This design was run with modified .lib files in place of the original ASAP7 PDK's. Gate delays, capacitances and power were changed (see the excerpt below), so these are not the results of the original ASAP7. The PDK's .lef, .gds and wire RC files are unchanged.

[src/rtl/pipe_pkg.sv]
// Shared pipeline-buffer definitions: stage payload widths, default depth and a
// constant-foldable ceil(log2) helper used to size counters and pointers.
package pipe_pkg;

  localparam int IF_ID_W       = 64;
  localparam int ID_EX_W       = 134;
  localparam int EX_MEM_W      = 106;
  localparam int MEM_WB_W      = 58;
  localparam int DEFAULT_DEPTH = 2;

  function automatic int clog2(input int value);
    int result;
    result = 0;
    for (int v = value - 1; v > 0; v = v >> 1) begin
      result = result + 1;
    end
    return result;
  endfunction

endpackage

[src/rtl/pipe_buf_mem.sv]
// DEPTH x WIDTH register array: one synchronous write port, one asynchronous read port.
// Contents are deliberately not reset.
module pipe_buf_mem
  import pipe_pkg::*;
#(
  parameter int WIDTH = IF_ID_W,
  parameter int DEPTH = DEFAULT_DEPTH,
  parameter int PW    = (DEPTH > 1) ? clog2(DEPTH) : 1
) (
  input  logic             clk,
  input  logic             wr_en,
  input  logic [PW-1:0]    wr_addr,
  input  logic [WIDTH-1:0] wr_data,
  input  logic [PW-1:0]    rd_addr,
  output logic [WIDTH-1:0] rd_data
);

  logic [WIDTH-1:0] mem_q [DEPTH];

  always_ff @(posedge clk) begin
    if (wr_en) begin
      mem_q[wr_addr] <= wr_data;
    end
  end

  assign rd_data = mem_q[rd_addr];

endmodule

[src/rtl/elastic_pipe_buffer.sv]
// Elastic DEPTH-entry inter-stage pipeline buffer with valid/ready handshake, flush and count.
// Optional feature: define ELASTIC_BUF_FALLTHROUGH_EN for a zero-latency bypass when empty.
module elastic_pipe_buffer
  import pipe_pkg::*;
#(
  parameter int WIDTH = IF_ID_W,
  parameter int DEPTH = DEFAULT_DEPTH
) (
  input  logic                        Clk,
  input  logic                        Rst,
  input  logic                        Flush,
  input  logic                        InValid,
  output logic                        InReady,
  input  logic [WIDTH-1:0]            InData,
  output logic                        OutValid,
  input  logic                        OutReady,
  output logic [WIDTH-1:0]            OutData,
  output logic [clog2(DEPTH+1)-1:0]   Count
);

  localparam int CW = clog2(DEPTH + 1);
  localparam int PW = (DEPTH > 1) ? clog2(DEPTH) : 1;
  localparam logic [CW-1:0] DEPTH_C  = CW'(DEPTH);
  localparam logic [PW-1:0] PTR_LAST = PW'(DEPTH - 1);

  logic [CW-1:0]    count_q, count_d;
  logic [PW-1:0]    wr_ptr_q, wr_ptr_d;
  logic [PW-1:0]    rd_ptr_q, rd_ptr_d;
  logic [WIDTH-1:0] rd_data;
  logic             empty;
  logic             push;
  logic             pop;

  assign empty   = (count_q == '0);
  assign InReady = Rst & ~Flush & (count_q < DEPTH_C);
  assign Count   = count_q;

`ifdef ELASTIC_BUF_FALLTHROUGH_EN
  logic bypass;

  // An empty buffer hands the incoming word straight through; it is only stored if not taken.
  assign bypass   = Rst & empty & InValid & ~Flush;
  assign OutValid = (~Flush & ~empty) | bypass;
  assign OutData  = bypass ? InData : (empty ? '0 : rd_data);
  assign push     = InValid & InReady & ~(bypass & OutReady);
  assign pop      = OutValid & OutReady & ~empty;
`else
  assign OutValid = ~Flush & ~empty;
  assign OutData  = empty ? '0 : rd_data;
  assign push     = InValid & InReady;
  assign pop      = OutValid & OutReady;
`endif

  always_comb begin
    count_d  = count_q;
    wr_ptr_d = wr_ptr_q;
    rd_ptr_d = rd_ptr_q;
    if (Flush) begin
      count_d  = '0;
      wr_ptr_d = '0;
      rd_ptr_d = '0;
    end else begin
      if (push) begin
        wr_ptr_d = (wr_ptr_q == PTR_LAST) ? '0 : wr_ptr_q + PW'(1);
      end
      if (pop) begin
        rd_ptr_d = (rd_ptr_q == PTR_LAST) ? '0 : rd_ptr_q + PW'(1);
      end
      if (push && !pop) begin
        count_d = count_q + CW'(1);
      end else if (pop && !push) begin
        count_d = count_q - CW'(1);
      end
    end
  end

  always_ff @(posedge Clk or negedge Rst) begin
    if (!Rst) begin
      count_q  <= '0;
      wr_ptr_q <= '0;
      rd_ptr_q <= '0;
    end else begin
      count_q  <= count_d;
      wr_ptr_q <= wr_ptr_d;
      rd_ptr_q <= rd_ptr_d;
    end
  end

  pipe_buf_mem #(
    .WIDTH (WIDTH),
    .DEPTH (DEPTH),
    .PW    (PW)
  ) u_mem (
    .clk     (Clk),
    .wr_en   (push),
    .wr_addr (wr_ptr_q),
    .wr_data (InData),
    .rd_addr (rd_ptr_q),
    .rd_data (rd_data)
  );

endmodule

[config.mk]
export PLATFORM = asap7
export DESIGN_NAME = elastic_pipe_buffer
export DESIGN_NICKNAME = d
export VERILOG_FILES = /design/src/rtl/pipe_pkg.sv /design/src/rtl/pipe_buf_mem.sv /design/src/rtl/elastic_pipe_buffer.sv
export SDC_FILE = /design/constraint.sdc
export NUM_CORES = 1
export LEC_CHECK = 0
export ABC_AREA = 1
export BUFFER_PORTS_ARGS = -buffer_cell BUFx2_ASAP7_75t_R
export CELL_PAD_IN_SITES_DETAIL_PLACEMENT = 0
export CELL_PAD_IN_SITES_GLOBAL_PLACEMENT = 1
export CORE_UTILIZATION = 40
export CORNER = TC
export CTS_CLUSTER_DIAMETER = 40
export DETAILED_ROUTE_END_ITERATION = 12
export GPL_ROUTABILITY_DRIVEN = 1
export PLACE_DENSITY_LB_ADDON = 0.05
export SLEW_MARGIN = 25
export SYNTH_ARGS = -nofsm -noshare
export SYNTH_HDL_FRONTEND = slang
export SYNTH_SLANG_ARGS = --single-unit
export TC_NLDM_LIB_FILES = /design/modified/asap7sc7p5t_AO_RVT_TT_nldm_211120.lib /design/modified/asap7sc7p5t_INVBUF_RVT_TT_nldm_220122.lib /design/modified/asap7sc7p5t_OA_RVT_TT_nldm_211120.lib /design/modified/asap7sc7p5t_SIMPLE_RVT_TT_nldm_211120.lib /design/modified/asap7sc7p5t_SEQ_RVT_TT_nldm_220123.lib
export TNS_END_PERCENT = 50
[constraint.sdc]
# times in ps, capacitances in fF
create_clock -name Clk -period 360 [get_ports Clk]
set_clock_uncertainty 10 [all_clocks]
set_input_delay 36 -clock Clk [delete_from_list [all_inputs] [get_ports Clk]]
set_output_delay 36 -clock Clk [all_outputs]
set_load 5 [all_outputs]
[asap7_excerpts/config.mk]
# From asap7/config.mk (excerpt)
# The design's config.mk overrides what is set with ?=.
export DONT_USE_CELLS          = *x1p*_ASAP7* *xp*_ASAP7*
export DONT_USE_CELLS          += SDF* ICG*
export IO_PLACER_H             ?= M4
export IO_PLACER_V             ?= M5
export MIN_ROUTING_LAYER       ?= M2
export MIN_CLK_ROUTING_LAYER   ?= M4
export MAX_ROUTING_LAYER       ?= M7
[asap7_excerpts/tech.lef]
# From asap7/lef/asap7_tech_1x_201209.lef (excerpt)
LAYER M2
  TYPE ROUTING ;
  DIRECTION HORIZONTAL ;
  WIDTH 0.018 ;
  PITCH 0.045 0.036 ;
END M2
LAYER M3
  TYPE ROUTING ;
  DIRECTION VERTICAL ;
  PITCH 0.036 ;
  WIDTH 0.018 ;
END M3
LAYER M4
  TYPE ROUTING ;
  DIRECTION HORIZONTAL ;
  PITCH 0.048 ;
  WIDTH 0.024 ;
END M4
LAYER M5
  TYPE ROUTING ;
  DIRECTION VERTICAL ;
  PITCH 0.048 ;
  WIDTH 0.024 ;
END M5
LAYER M6
  TYPE ROUTING ;
  DIRECTION HORIZONTAL ;
  PITCH 0.064 ;
  WIDTH 0.032 ;
END M6
LAYER M7
  TYPE ROUTING ;
  DIRECTION VERTICAL ;
  PITCH 0.064 ;
  WIDTH 0.032 ;
  TYPE ROUTING ;
  DIRECTION VERTICAL ;
END M7
# From asap7/lef/asap7sc7p5t_28_R_1x_220121a.lef (excerpt)
SITE asap7sc7p5t
  CLASS CORE ;
  SIZE 0.054 BY 0.270 ;
END asap7sc7p5t
[asap7_excerpts/setRC.tcl]
# From asap7/setRC.tcl (excerpt)
# Resistance in kohm and capacitance in fF, per um of wire. Final timing uses extracted values instead.
set_layer_rc -layer M2 -resistance 4.62311E-02 -capacitance 1.84542E-01
set_layer_rc -layer M3 -resistance 3.63251E-02 -capacitance 1.53955E-01
set_layer_rc -layer M4 -resistance 2.03083E-02 -capacitance 1.89434E-01
set_layer_rc -layer M5 -resistance 1.93005E-02 -capacitance 1.71593E-01
set_layer_rc -layer M6 -resistance 1.18619E-02 -capacitance 1.76146E-01
set_layer_rc -layer M7 -resistance 1.25311E-02 -capacitance 1.47030E-01
set_wire_rc -signal -resistance 3.23151E-02 -capacitance 1.73323E-01
set_wire_rc -clock -resistance 5.13971E-02 -capacitance 1.44549E-01
[asap7_excerpts/modified/cells.lib]
/* modified .lib: these are not the original PDK's values */
/* An excerpt, not the whole library; the values are the modified ones that the flow read. Cells:
   for some kinds of gate, the type with the most total area after synthesis of the first run. It
   also covers part of the worst setup path after synthesis of the first run. Some of that path's
   arcs have their delay table, with only the index points near the path's slews and loads. Of an
   arc's conditions, only those that set its delay on the path are kept. Further tables are
   examples, with their first few index points only. Units and nominal conditions, the same in each
   file, are given once. Other cells, attributes and tables are omitted. */
/* /design/modified/asap7sc7p5t_AO_RVT_TT_nldm_211120.lib (modified) */
library (asap7sc7p5t_AO_RVT_TT_nldm_211120) {
  delay_model : table_lookup;
  capacitive_load_unit (1,ff);
  leakage_power_unit : "1pW";
  time_unit : "1ps";
  voltage_unit : "1V";
  nom_voltage : 0.7;
  lu_table_template (delay_template_7x7_x1) {
    variable_1 : input_net_transition;
    variable_2 : total_output_net_capacitance;
  }
  power_lut_template (power_template_7x7_x1) {
    variable_1 : input_transition_time;
    variable_2 : total_output_net_capacitance;
  }
  cell (AO21x2_ASAP7_75t_R) {
    area : 0.10206;
    leakage_power () {
      value : 157.461;
    }
    pin (Y) {
      direction : output;
      function : "(A1 * A2) + (B)";
      timing () {
        related_pin : "A1";
        timing_sense : positive_unate;
        timing_type : combinational;
        cell_rise (delay_template_7x7_x1) {
          index_1 ("5, 10");
          index_2 ("1.44, 2.88, 5.76");
          values ( \
            "21.0956, 24.9018, 31.51", \
            "22.2873, 26.0868, 32.6958" \
          );
        }
      }
      internal_power () {
        related_pin : "B";
        when : "(!A1 * !A2)";
        rise_power (power_template_7x7_x1) {
          index_1 ("5, 10");
          index_2 ("1.44, 2.88");
          values ( \
            "0.103088, 0.10822", \
            "0.10089, 0.105781" \
          );
        }
      }
    }
    pin (A1) {
      direction : input;
      capacitance : 0.634226;
    }
    pin (A2) {
      direction : input;
      capacitance : 0.651852;
    }
    pin (B) {
      direction : input;
      capacitance : 0.652588;
    }
  }
}
/* /design/modified/asap7sc7p5t_INVBUF_RVT_TT_nldm_220122.lib (modified) */
library (asap7sc7p5t_INVBUF_RVT_TT_nldm_211120) {
  lu_table_template (delay_template_7x7_x1) {
    variable_1 : input_net_transition;
    variable_2 : total_output_net_capacitance;
  }
  cell (BUFx12f_ASAP7_75t_R) {
    area : 0.26244;
    leakage_power () {
      value : 916.77;
    }
    pin (Y) {
      direction : output;
      function : "A";
    }
    pin (A) {
      direction : input;
      capacitance : 2.27259;
    }
  }
  cell (BUFx2_ASAP7_75t_R) {
    area : 0.0729;
    pin (Y) {
      direction : output;
      function : "A";
      timing () {
        related_pin : "A";
        timing_sense : positive_unate;
        timing_type : combinational;
        cell_rise (delay_template_7x7_x1) {
          index_1 ("20, 40, 80");
          index_2 ("1.44, 2.88, 5.76, 11.52");
          values ( \
            "13.5467, 15.5641, 19.2364, 26.2543", \
            "16.8538, 18.9344, 22.645, 29.6929", \
            "21.3351, 23.4777, 27.2152, 34.301" \
          );
        }
      }
    }
    pin (A) {
      direction : input;
      capacitance : 0.518251;
    }
  }
  cell (INVx1_ASAP7_75t_R) {
    area : 0.04374;
    leakage_power () {
      value : 52.6936;
    }
    pin (Y) {
      direction : output;
      function : "!A";
      timing () {
        related_pin : "A";
        timing_sense : negative_unate;
        timing_type : combinational;
        cell_rise (delay_template_7x7_x1) {
          index_1 ("10, 20, 40");
          index_2 ("2.88, 5.76");
          values ( \
            "16.7935, 27.8759", \
            "20.5297, 31.4838", \
            "27.389, 38.763" \
          );
        }
      }
    }
    pin (A) {
      direction : input;
      capacitance : 0.626127;
    }
  }
}
/* /design/modified/asap7sc7p5t_OA_RVT_TT_nldm_211120.lib (modified) */
library (asap7sc7p5t_OA_RVT_TT_nldm_211120) {
  lu_table_template (delay_template_7x7_x1) {
    variable_1 : input_net_transition;
    variable_2 : total_output_net_capacitance;
  }
  power_lut_template (power_template_7x7_x1) {
    variable_1 : input_transition_time;
    variable_2 : total_output_net_capacitance;
  }
  cell (OA211x2_ASAP7_75t_R) {
    area : 0.11664;
    leakage_power () {
      value : 182.213;
    }
    pin (Y) {
      direction : output;
      function : "(A1 * B * C) + (A2 * B * C)";
      timing () {
        related_pin : "B";
        timing_sense : positive_unate;
        timing_type : combinational;
        when : "(A1 * !A2 * C)";
        cell_rise (delay_template_7x7_x1) {
          index_1 ("10, 20, 40");
          index_2 ("2.88, 5.76");
          values ( \
            "28.1024, 34.1249", \
            "30.1815, 36.1981", \
            "34.2248, 40.2757" \
          );
        }
      }
      internal_power () {
        related_pin : "C";
        when : "(!A1 * A2 * B)";
        rise_power (power_template_7x7_x1) {
          index_1 ("5, 10, 20");
          index_2 ("1.44, 2.88, 5.76");
          values ( \
            "0.162381, 0.167715, 0.17453", \
            "0.160681, 0.166135, 0.173417", \
            "0.159469, 0.164505, 0.17135" \
          );
        }
      }
    }
    pin (A1) {
      direction : input;
      capacitance : 0.556425;
    }
    pin (A2) {
      direction : input;
      capacitance : 0.589275;
    }
    pin (B) {
      direction : input;
      capacitance : 0.448946;
    }
    pin (C) {
      direction : input;
      capacitance : 0.461078;
    }
  }
}
/* /design/modified/asap7sc7p5t_SIMPLE_RVT_TT_nldm_211120.lib (modified) */
library (asap7sc7p5t_SIMPLE_RVT_TT_nldm_211120) {
  lu_table_template (delay_template_7x7_x1) {
    variable_1 : input_net_transition;
    variable_2 : total_output_net_capacitance;
  }
  cell (AND2x2_ASAP7_75t_R) {
    area : 0.08748;
    leakage_power () {
      value : 130.314;
    }
    pin (Y) {
      direction : output;
      function : "(A * B)";
      timing () {
        related_pin : "A";
        timing_sense : positive_unate;
        timing_type : combinational;
        cell_fall (delay_template_7x7_x1) {
          index_1 ("20, 40, 80");
          index_2 ("2.88, 5.76");
          values ( \
            "17.1189, 20.2851", \
            "21.157, 24.3544", \
            "27.2684, 30.6229" \
          );
        }
      }
    }
    pin (A) {
      direction : input;
      capacitance : 0.507492;
    }
    pin (B) {
      direction : input;
      capacitance : 0.552638;
    }
  }
  cell (NAND2x1_ASAP7_75t_R) {
    area : 0.08748;
    leakage_power () {
      value : 100.359;
    }
    pin (Y) {
      direction : output;
      function : "(!A) + (!B)";
      timing () {
        related_pin : "A";
        timing_sense : negative_unate;
        timing_type : combinational;
        cell_rise (delay_template_7x7_x1) {
          index_1 ("5, 10, 20");
          index_2 ("0.72, 1.44");
          values ( \
            "11.2073, 14.4086", \
            "13.0599, 16.3663", \
            "17.0108, 20.2549" \
          );
        }
      }
    }
    pin (A) {
      direction : input;
      capacitance : 1.0892;
    }
    pin (B) {
      direction : input;
      capacitance : 1.08936;
    }
  }
  cell (NOR2x1_ASAP7_75t_R) {
    area : 0.08748;
    leakage_power () {
      value : 137.866;
    }
    pin (Y) {
      direction : output;
      function : "(!A * !B)";
      timing () {
        related_pin : "A";
        timing_sense : negative_unate;
        timing_type : combinational;
        cell_rise (delay_template_7x7_x1) {
          index_1 ("5, 10");
          index_2 ("0.72, 1.44, 2.88");
          values ( \
            "8.07165, 10.5117, 15.3186", \
            "9.37932, 11.8386, 16.6705" \
          );
        }
      }
    }
    pin (A) {
      direction : input;
      capacitance : 0.901224;
    }
    pin (B) {
      direction : input;
      capacitance : 0.915462;
    }
  }
  cell (OR3x1_ASAP7_75t_R) {
    area : 0.08748;
    leakage_power () {
      value : 77.0535;
    }
    pin (Y) {
      direction : output;
      function : "(A) + (B) + (C)";
      timing () {
        related_pin : "A";
        timing_sense : positive_unate;
        timing_type : combinational;
        cell_rise (delay_template_7x7_x1) {
          index_1 ("5, 10");
          index_2 ("0.72, 1.44, 2.88");
          values ( \
            "7.84977, 9.65535, 13.0866", \
            "8.83844, 10.6406, 14.0773" \
          );
        }
      }
    }
    pin (A) {
      direction : input;
      capacitance : 0.585594;
    }
    pin (B) {
      direction : input;
      capacitance : 0.547531;
    }
    pin (C) {
      direction : input;
      capacitance : 0.547815;
    }
  }
  cell (TIEHIx1_ASAP7_75t_R) {
    area : 0.04374;
    leakage_power () {
      value : 0.920675;
    }
    pin (H) {
      direction : output;
      function : "1";
    }
  }
  cell (XOR2x2_ASAP7_75t_R) {
    area : 0.16038;
    leakage_power () {
      value : 196.222;
    }
    pin (Y) {
      direction : output;
      function : "(A * !B) + (!A * B)";
      timing () {
        related_pin : "A";
        timing_sense : positive_unate;
        timing_type : combinational;
        when : "!B";
        cell_rise (delay_template_7x7_x1) {
          index_1 ("5, 10");
          index_2 ("1.44, 2.88, 5.76");
          values ( \
            "17.022, 19.9089, 24.8565", \
            "17.9134, 20.7983, 25.7458" \
          );
        }
      }
    }
    pin (A) {
      direction : input;
      capacitance : 0.911629;
    }
    pin (B) {
      direction : input;
      capacitance : 0.962311;
    }
  }
}
/* /design/modified/asap7sc7p5t_SEQ_RVT_TT_nldm_220123.lib (modified) */
library (asap7sc7p5t_SEQ_RVT_TT_nldm_220123) {
  lu_table_template (delay_template_7x7) {
    variable_1 : input_net_transition;
    variable_2 : total_output_net_capacitance;
  }
  power_lut_template (passive_power_template_7x1) {
    variable_1 : input_transition_time;
  }
  cell (DFFASRHQNx1_ASAP7_75t_R) {
    area : 0.37908;
    pin (QN) {
      direction : output;
      function : "IQN";
      timing () {
        related_pin : "CLK";
        timing_sense : non_unate;
        timing_type : rising_edge;
        cell_fall (delay_template_7x7) {
          index_1 ("5, 10");
          index_2 ("1.44, 2.88, 5.76, 11.52");
          values ( \
            "51.157, 59.1502, 70.9679, 89.9888", \
            "52.675, 60.672, 72.4896, 91.5147" \
          );
        }
      }
    }
    pin (CLK) {
      direction : input;
      capacitance : 0.370319;
    }
    pin (D) {
      direction : input;
      capacitance : 0.449343;
    }
    pin (RESETN) {
      direction : input;
      capacitance : 0.591832;
    }
    pin (SETN) {
      direction : input;
      capacitance : 0.86356;
    }
    ff (IQN,IQNN) {
      clear : "!SETN";
      clocked_on : "CLK";
      next_state : "!D";
      preset : "!RESETN";
    }
  }
  cell (DFFHQNx1_ASAP7_75t_R) {
    area : 0.2916;
    leakage_power () {
      value : 298.658;
    }
    pin (QN) {
      direction : output;
      function : "IQN";
    }
    pin (CLK) {
      direction : input;
      capacitance : 0.379789;
      internal_power () {
        when : "(!D * !QN)";
        fall_power (passive_power_template_7x1) {
          index_1 ("5, 10, 20");
          values ( \
            "0.395948, 0.393579, 0.389509" \
          );
        }
      }
    }
    pin (D) {
      direction : input;
      capacitance : 0.447058;
    }
    ff (IQN,IQNN) {
      clocked_on : "CLK";
      next_state : "!D";
    }
  }
}
The following results are with the modified .lib, not the original.
=== The excerpt's cells in the synthesized netlist of the first run ===
{| class="wikitable"
|+ Cells by type
! cell !! count !! area (µm²)
|-
| DFFHQNx1 || 128 || 37.325
|-
| AO21x2 || 116 || 11.839
|-
| OA211x2 || 64 || 7.465
|-
| NOR2x1 || 67 || 5.861
|-
| AND2x2 || 66 || 5.774
|-
| NAND2x1 || 65 || 5.686
|-
| INVx1 || 71 || 3.106
|-
| BUFx12f || 7 || 1.837
|-
| BUFx2 || 22 || 1.604
|-
| DFFASRHQNx1 || 4 || 1.516
|-
| OR3x1 || 2 || 0.175
|-
| XOR2x2 || 1 || 0.160
|-
| TIEHIx1 || 1 || 0.044
|-
| types not in the excerpt (11) || 46 || 4.826
|-
| all cells || 660 || 87.218
|}

=== Cell delays on the worst setup path before layout of the first run ===
No wires, ideal clock.

* Path kind: reg2out
* Clock arrival at the launching flip-flop: 0.0 ps

{| class="wikitable"
|+ Arcs
! cell !! pins !! transitions !! slew at the input (ps) !! load (fF) !! arc delay (ps)
|-
| DFFASRHQNx1 || CLK -> QN || rise -> fall || 0.0 || 4.06 || 62.5
|-
| AND2x2 || A -> Y || fall -> fall || 40.1 || 3.81 || 22.2
|-
| INVx1 || A -> Y || fall -> rise || 10.9 || 4.91 || 24.9
|-
| BUFx2 || A -> Y || rise -> rise || 43.8 || 4.49 || 21.4
|-
| OA211x2 || B -> Y || rise -> rise || 14.8 || 5.00 || 33.5
|}

* Arrival: 164.6 ps
* Required time: 314.0 ps
* Setup slack: 149.4 ps

The following results are with the modified .lib, not the original.
==> impl_metrics.ini, run 1 <==
[run_status]
status = completed

[global_route]
m3_usage_pct = 15.2
busiest_layer = M2
grt_usage_pct = 7.80
grt_use_m4_pct = 3.21
grt_max_degree = 69
grt_pass1_wl_um = 2840
grt_use_m2_pct = 17.0
overflow = 0
grt_pass1_vias = 5963

[layout]
area_growth_syn_to_layout_pct = 20.0
final_layout_size_suffix_gt1_share_pct = 57.1
nets = 900
n_antenna_cell = 0
fillers = 1145

[place]
gp_congestion = 0.528
dp_hpwl_um = 1170
port_buffers = 136

[sta]
period_needed_ps = 318
setup_violations = 0
period_share_pct = 88.2
tightest_slew_ps = 193
slew_violations = 0
fmax_ghz = 3.15
relSlewSlack_pct = 39.5
report.final.hold_viol_count = 0
setup_tns_ps = 0
rsz0062_at_grt = no
worst_hold_slack_ps = 2.56

[logic_synthesis]
avgSynthCellArea_um2 = 0.132
yosys-top-cells-area = DFFHQNx1 43%, AO21x2 14%, OA211x2 8.6%, NOR2x1 6.7%, AND2x2 6.6%
syn_inst = 660
yosys.area.top_type = DFFHQNx1
yosysSeqAreaShare_pct = 44.5
synth.ff_latch_count = 132
yosysMostFrequentCell = DFFHQNx1
yosys-top-cells-count = 128 x DFFHQNx1, 116 x AO21x2, 71 x INVx1
async_flop_share_pct = 3.03
synth_area_um2 = 87.2
netlist.area_leader.share_pct = 42.8
yosys_warnings = 1
yosysUniqueCellTypes = 24
synthFlopType = DFFHQNx1

[clocking]
cts_tree = done
htreeDepth = 4
clk_path_buf_depth = 2
cts.clk_slew.worst_paths_ps = 7
numCtsBuffers = 17
clkSinkCount = 132
cts_root_buffer = BUFx4
clock_latency_ps = 47

[worst_setup_path]
rrSetupSlack_ps = 121
cp-start-kind = flop
critPathKind = reg2out
crit_path_max_fanout = 62
critPathLaunch = rd_ptr_q
crit_path_end_kind = output pin
worstPathRequired_ps = 314
worst_r2r_startpoint = Count[1]
worstPathArrival_ps = 272

[die]
die_w_um = 16.8
core_region_area_um2 = 214
row_count = 54
ios = 137
dieArea_um2 = 281
initial_core_util_pct = 40.7
die_y_um = 16.8

[flow_run]
maxCapViolCount = 0

[power_and_ir_drop]
p_leak_nw = 108
ir_drop_v = 0.00449
power.density_mw_per_mm2 = 17600

[routing]
drt_iter0_drc = 106
first_pass_iters = 4
route.m3.wl_um = 859
dr_wl_m4_um = 112
wire_per_inst_um = 1.88
routed_wl_um = 1790
drc = 0
vias = 5958
ant_nets = 0
wirelength_m2_um = 748
vias_per_cell = 6.27

[min_path]
min_from = InData[15]
hold_class = in2reg
## power by group
group / switching, mW / total [mW] / internal (mW) / leakage, nW
clock network: 0.152 / 0.297 / 0.145 / 7.67
registers: 0.112 / 0.643 / 0.531 / 38.7
logic: 0.547 / 0.896 / 0.349 / 61.7
total: 0.811 / 1.84 / 1.03 / 108
## final timing paths
kind | depth (start not counted) | end
worst min register to register | 2 | Count[0]
min in group asynchronous | 5 | Count[0]
worst min-delay path | 2 | u_mem.mem_q[0][15]
worst max-delay path | 4 | OutData[46]
worst max register to register | 5 | u_mem.mem_q[0][53]
max in group asynchronous | 5 | rd_ptr_q
## cell type report
type / instances / area, um^2 / area share, %
Clock inverter: 6 / 0.437 / 0.418
Clock buffer: 24 / 4.40 / 4.21
Inverter: 73 / 3.27 / 3.12
Tie cell: 4 / 0.175 / 0.167
Sequential cell: 132 / 38.8 / 37.1
Timing Repair Buffer: 198 / 14.8 / 14.2
Tap cell: 108 / 3.15 / 3.01
Multi-Input combinational cell: 405 / 39.5 / 37.8
## kinds of logic after synthesis
kind of cell / count (synthesis) / synth area share [%]
buffers and inverters: 122 / 10.1
AND/OR/NAND/NOR: 206 / 21.0
AO/OA/AOI/OAI: 198 / 24.1
flip-flops: 132 / 44.5
XOR/XNOR: 1 / 0.184
other: 1 / 0.0502
## metal layers
metal	vias to the layer above	part of all wire [%]
M3	237	48
M4	85	6.3
M2	3161	42
M1	2475	-
M7	-	0
M6	0	0
M5	0	3.7
## layout by cell type (no fill, tap or decap)
master,netlist,layout
AND3x1,1,1
AND2x2,66,66
INVx4,1,1
OR4x1,1,1
INVx3,0,6
INVx1,71,70
NAND2x1,65,65
AO21x2,116,116
BUFx2,22,192
INVx2,1,2
AND3x2,1,1
AO21x1,13,13
OR3x1,2,2
TIEHIx1,1,4
OA211x2,64,64
BUFx10,0,16
DFFASRHQNx1,4,4
NOR3x1,1,1
BUFx4,0,1
BUFx8,0,3
NOR2x1,67,67
AND3x4,2,2
BUFx3,14,2
XOR2x2,1,1
DFFHQNx1,128,128
BUFx6f,6,8
OAI21x1,5,5
## critical path, stage by stage (launching register included)
cell	delay, ps
DFFASRHQNx1	55
BUFx3	28
NAND2x1	48
OA211x2	28
BUFx2	17
## timing repair
action | CTS | global route
endpoints found under the hold margin | 27 | 28
resized for setup | 0 | 0
setup buffers | 0 | 0
hold buffers | 27 | 28
## per-stage QoR
stage	util [%]	std cells	total power, mW	cell area (um^2)	setup slack [ps]
floorplan	-	663	1.38	87.3	149
global placement	44.7	865	1.54	95.8	109
detailed placement	44.7	865	1.54	95.8	103
CTS	47.9	922	1.85	103	52.9
global route	48.9	950	1.91	105	39.5
finish	48.9	950	1.84	105	42.3
## registers in the layout (all words and copies together) (netlist names)
register	flops
Count	2
rd_ptr_q	1
u_mem.mem_q	128
wr_ptr_q	1
Power figures use the tool's default switching activity.
==> run 2, diff against run 1 <==
--- a/config.mk
+++ b/config.mk
@@ -7,14 +7,11 @@
 export LEC_CHECK = 0
 export ABC_AREA = 1
 export BUFFER_PORTS_ARGS = -buffer_cell BUFx2_ASAP7_75t_R
-export CELL_PAD_IN_SITES_DETAIL_PLACEMENT = 0
-export CELL_PAD_IN_SITES_GLOBAL_PLACEMENT = 1
 export CORE_UTILIZATION = 40
 export CORNER = TC
 export CTS_CLUSTER_DIAMETER = 40
 export DETAILED_ROUTE_END_ITERATION = 12
 export GPL_ROUTABILITY_DRIVEN = 1
-export PLACE_DENSITY_LB_ADDON = 0.05
 export SLEW_MARGIN = 25
 export SYNTH_ARGS = -nofsm -noshare
 export SYNTH_HDL_FRONTEND = slang
The following results are with the modified .lib, not the original.
==> run 2 against run 1 <==
  * Maximum frequency grew 9.3%
  * Flip-flop and latch count is the same
  * Setup slack gained 27 ps
  * Core utilization grew 0.42 points
  * Global-route usage decreased by 0.19 points
  * Non-clock buffer count is 7 higher
  * Worst hold slack gained 0.60 ps
  * Clock power is 8.4% higher
  * Cell count increased by 0.95%
  * Sequential power about the same
==> impl_metrics.ini, run 2 (synthesis gave the netlist of run 1 again) <==
[clocking]
numCtsBuffers = 17
cts_tree = done
clock_latency_ps = 47
clk_path_buf_depth = 2
post-cts-setup-buffers = 0
htreeDepth = 4
cts.clk_slew.worst_paths_ps = 8
clkSinkCount = 132
cts_root_buffer = BUFx4

[min_path]
min_from = InData[2]
min_path_cells = 2
hold_class = in2reg
hold_path_end = u_mem.mem_q[0][2]

[die]
core_region_area_um2 = 214
dieArea_um2 = 281
ios = 137
die_w_um = 16.8
row_count = 54
die_y_um = 16.8
initial_core_util_pct = 40.7

[sta]
slew_violations = 0
fin_ws_ps = 69.4
tightest_slew_ps = 141
report.final.hold_viol_count = 0
fmax_ghz = 3.44
worst_hold_slack_ps = 3.15
rsz0062_at_grt = no
period_share_pct = 80.7
period_needed_ps = 291
relSlewSlack_pct = 56.0
setup_violations = 0
setup_tns_ps = 0

[routing]
routed_wl_um = 1750
route.m3.wl_um = 843
wirelength_m2_um = 691
ant_nets = 0
dr_wl_m4_um = 144
drc = 0
wire_per_inst_um = 1.82
drt_iter0_drc = 116
vias = 6136
first_pass_iters = 3
vias_per_cell = 6.40

[run_status]
status = completed

[layout]
final_layout_size_suffix_gt1_share_pct = 57.5
nets = 907
final_cell_mix = 197 x BUFx2, 128 x DFFHQNx1, 116 x AO21x2
area_growth_syn_to_layout_pct = 21.0
final_cell_count_no_fill = 959
largest_reg_flops = 128
fin_area_um2 = 106
final_common_cell = BUFx2
fin_util_pct = 49.3
n_antenna_cell = 0
top_register = u_mem.mem_q

[power_and_ir_drop]
power.density_mw_per_mm2 = 17600
p_leak_nw = 109
ir_drop_v = 0.00431
p_total_mw = 1.86

[place]
dp_hpwl_um = 1150
gp_congestion = 0.546
port_buffers = 136
place_ws_ps = 115
placed_area_um2 = 95.8
dp.cells = 867

[worst_setup_path]
rr_worst_depth = 5
rrSetupSlack_ps = 100
worst_r2r_startpoint = Count[1]
worstPathRequired_ps = 314
worstPathArrival_ps = 245
crit_path_end_kind = output pin
cp-start-kind = flop
timing.rr.end = u_mem.mem_q[0][63]
crit_path_max_fanout = 57
critPathKind = reg2out

[global_route]
grt_pass1_wl_um = 2790
grt_usage_pct = 7.61
grt_max_degree = 74
overflow = 0
grt_pass1_vias = 6054

[flow_run]
maxCapViolCount = 0
==> run 2: cell count changes in the layout (fill, tap and decap cells not counted), sizes merged <==
| cell | delta |
|---|---|
| BUF | +9 |
==> run 2: where the power goes <==
group          leakage, nW  internal [mW]  switching, mW
Clock                 8.68          0.164          0.158
Combinational         61.8          0.349          0.548
Sequential            38.7          0.531          0.111
Total                  109           1.04          0.818
==> run 2: critical path, stage by stage, from the launching register on <==
cell and delay, ps:
DFFASRHQNx1 54, BUFx3 40, NAND2x1 35, OA211x2 28
BUFx2 17
==> run 2: cell type report <==
cell class | instances | area, um^2
well taps | 108 | 3.15
flip-flops and latches | 132 | 38.8
fillers | 1083 | 109
clock inverters | 6 | 0.467
tie cells | 4 | 0.175
inverters | 73 | 3.25
clock buffers | 26 | 4.93
multi-input cells | 405 | 39.5
repair buffers | 205 | 15.2
==> run 2: routing by layer <==
metal	GRT usage (%)	vias up	share of wire (%)
M4	3.24	89	8.2
M2	16.1	3266	40
M1	-	2491	-
M3	15.1	290	48
M6	0	0	0
M7	0	-	0
M5	2.81	0	3.9
==> run 2: timing repair <==
item | 4_1_cts | 5_1_grt
setup endpoints to repair | 0 | 0
resized for setup | 0 | 0
hold endpoints to repair | 38 | 22
hold buffers | 38 | 22
==> run 2: worst max-delay path by stage <==
stage	start	to	slack (ps)	cells past startpoint
floorplan	Count[1]	OutData[10]	149	4
CTS	Count[1]	OutData[34]	74	5
detailed placement	Count[1]	u_mem.mem_q[0][52]	115	4
global route	Count[1]	OutData[31]	59	5
global placement	Count[1]	u_mem.mem_q[0][63]	119	4
finish	rd_ptr_q	OutData[2]	69	4
==> run 3, diff against run 2 <==
==> constraint.sdc (replaced) <==
# times in ps, capacitances in fF
create_clock -name Clk -period 250 [get_ports Clk]
set_clock_uncertainty 10 [all_clocks]
set_input_delay 25 -clock Clk [delete_from_list [all_inputs] [get_ports Clk]]
set_output_delay 25 -clock Clk [all_outputs]
set_load 5 [all_outputs]
The following results are with the modified .lib, not the original.
==> run 3 against run 2 <==
  * The run now ends with negative setup slack unresolved
  * Register-to-register slack lost 64 ps
  * Cell count rose by 10%
  * Critical path depth increased by 1
  * Highest routed layer unchanged
==> impl_metrics.ini, run 3 (synthesis gave the netlist of run 1 again) <==
[power_and_ir_drop]
power_frac_comb_pct = 50.7
p_total_mw = 2.87
seq_power_share_pct = 33.6
netSwitchingPower_mw = 1.27
pwr-share-clk_pct = 15.6
switching_share_pct = 44.2
p_leak_nw = 125
power.density_mw_per_mm2 = 24600
p_int_mw = 1.60
ir_drop_v = 0.00565

[place]
dp.cells = 874
port_buffers = 136
dp_hpwl_um = 1220
gp_congestion = 0.553
placed_area_um2 = 96.7

[die]
ios = 137
die_w_um = 16.8
dieArea_um2 = 281
initial_core_util_pct = 40.7
core_region_area_um2 = 214
row_count = 54
die_y_um = 16.8

[min_path]
hold_class = in2reg
min_from = InData[20]

[layout]
area_growth_syn_to_layout_pct = 33.9
top_register = u_mem.mem_q
nets = 1004
final_layout_size_suffix_gt1_share_pct = 66.1
final_common_cell = BUFx2
fillers = 1063
final_cell_count_no_fill = 1055
largest_reg_flops = 128
fin_area_um2 = 117
n_antenna_cell = 0
final_cell_mix = 251 x BUFx2, 128 x DFFHQNx1, 116 x AO21x2

[worst_setup_path]
worstPathArrival_ps = 217
cpMaxStageDelayCell = DFFASRHQNx1
crit_chain = BUFx6f > BUFx16f > NAND2x2 > OA211x2 > BUFx2
worst_r2r_startpoint = Count[1]
rrSetupSlack_ps = 36
worstPathRequired_ps = 215
crit_path_max_fanout = 17
timing.rr.end = u_mem.mem_q[0][9]
critPathLaunch = rd_ptr_q
critPathKind = reg2out
endpoint = OutData[35]
critical-path-max-stage-delay_ps = 59
crit_path_end_kind = output pin
rr_worst_depth = 7
cp-start-kind = flop

[global_route]
grt_usage_pct = 8.17
grt_pass1_wl_um = 3020
grt_pass1_vias = 6646
grt_max_degree = 59
overflow = 0

[sta]
fmax_ghz = 3.97
worst_hold_slack_ps = 2.72
period_share_pct = 101
slew_violations = 0
setup_tns_ps = -9.06
tightest_slew_ps = 76.2
period_needed_ps = 252
fin_ws_ps = -1.61
report.final.hold_viol_count = 0
relSlewSlack_pct = 76.2
rsz0062_at_grt = yes
setup_violations = 8

[routing]
vias_per_cell = 6.29
wirelength_m2_um = 743
ant_nets = 0
drt_iter0_drc = 77
route.m3.wl_um = 950
routed_wl_um = 1920
dr_wl_m4_um = 158
first_pass_iters = 4
drc = 0
wire_per_inst_um = 1.82
vias = 6633

[clocking]
clock_latency_ps = 47
cts_tree = done
numCtsBuffers = 17
cts.clk_slew.worst_paths_ps = 8
htreeDepth = 4
clkSinkCount = 132
clk_path_buf_depth = 2
cts_root_buffer = BUFx4

[flow_run]
maxCapViolCount = 0

[run_status]
status = finished, violations left
violations = negative setup slack
run 3: through the flow:
step / setup WS, ps / utilization (%)
final: -1.61 / 54.5
after global routing: -6.23 / 54.5
after CTS: 0.350 / 51.9
after detailed placement: 29.0 / 45.2
after global placement: 33.2 / 45.2
after floorplan: 46.5 / -
run 3: area by class of cell:
type                            count  area, um^2  area share [%]
Tap cell                          108        3.15            2.70
Clock buffer                       26        4.84            4.15
Tie cell                            4       0.175           0.150
Multi-Input combinational cell    405        41.9            35.9
Timing Repair Buffer              302        24.2            20.8
Sequential cell                   132        38.8            33.3
Clock inverter                      5       0.365           0.312
Inverter                           73        3.27            2.80
run 3: power by group through the flow:
stage               clock network [mW]  registers [mW]  logic, mW
finish                           0.449           0.965       1.45
global route                     0.475           0.979       1.53
CTS                              0.456           0.927       1.33
detailed placement                   0           0.935       1.29
global placement                     0           0.932       1.28
floorplan                            0           0.919       1.07
run 3: worst min path at each step:
stage | end | slack (ps) | depth (start not counted)
after floorplan | Count[0] | -4 | 0
after global placement | Count[0] | 8 | 1
after detailed placement | Count[0] | 8 | 1
after CTS | u_mem.mem_q[0][23] | 0.03 | 3
after global routing | u_mem.mem_q[0][19] | 0.3 | 3
final | u_mem.mem_q[0][20] | 3 | 3
run 3: layer usage:
metal | track usage (%) | part of all wire (%) | vias up
M7 | 0 | 0 | -
M6 | 0 | 0 | 0
M5 | 2.85 | 3.6 | 0
M4 | 3.27 | 8.2 | 85
M3 | 16.7 | 49 | 326
M2 | 17.1 | 39 | 3538
M1 | - | - | 2684
run 3: worst max-delay path: cells and delay by family (launching register included):
kind	cells	cell delay, ps
buffers and inverters	3	49
AO/OA/AOI/OAI	1	33
flip-flops	1	59
AND/OR/NAND/NOR	1	13
run 3: timing repair:
item | in CTS | in global routing
resized for setup | 4 | 83
pin swaps | 2 | 30
endpoints found under the hold margin | 135 | 9
endpoints found under the setup margin | 64 | 61
hold buffers | 124 | 9
setup buffers | 2 | 13
gates cloned | 0 | 3
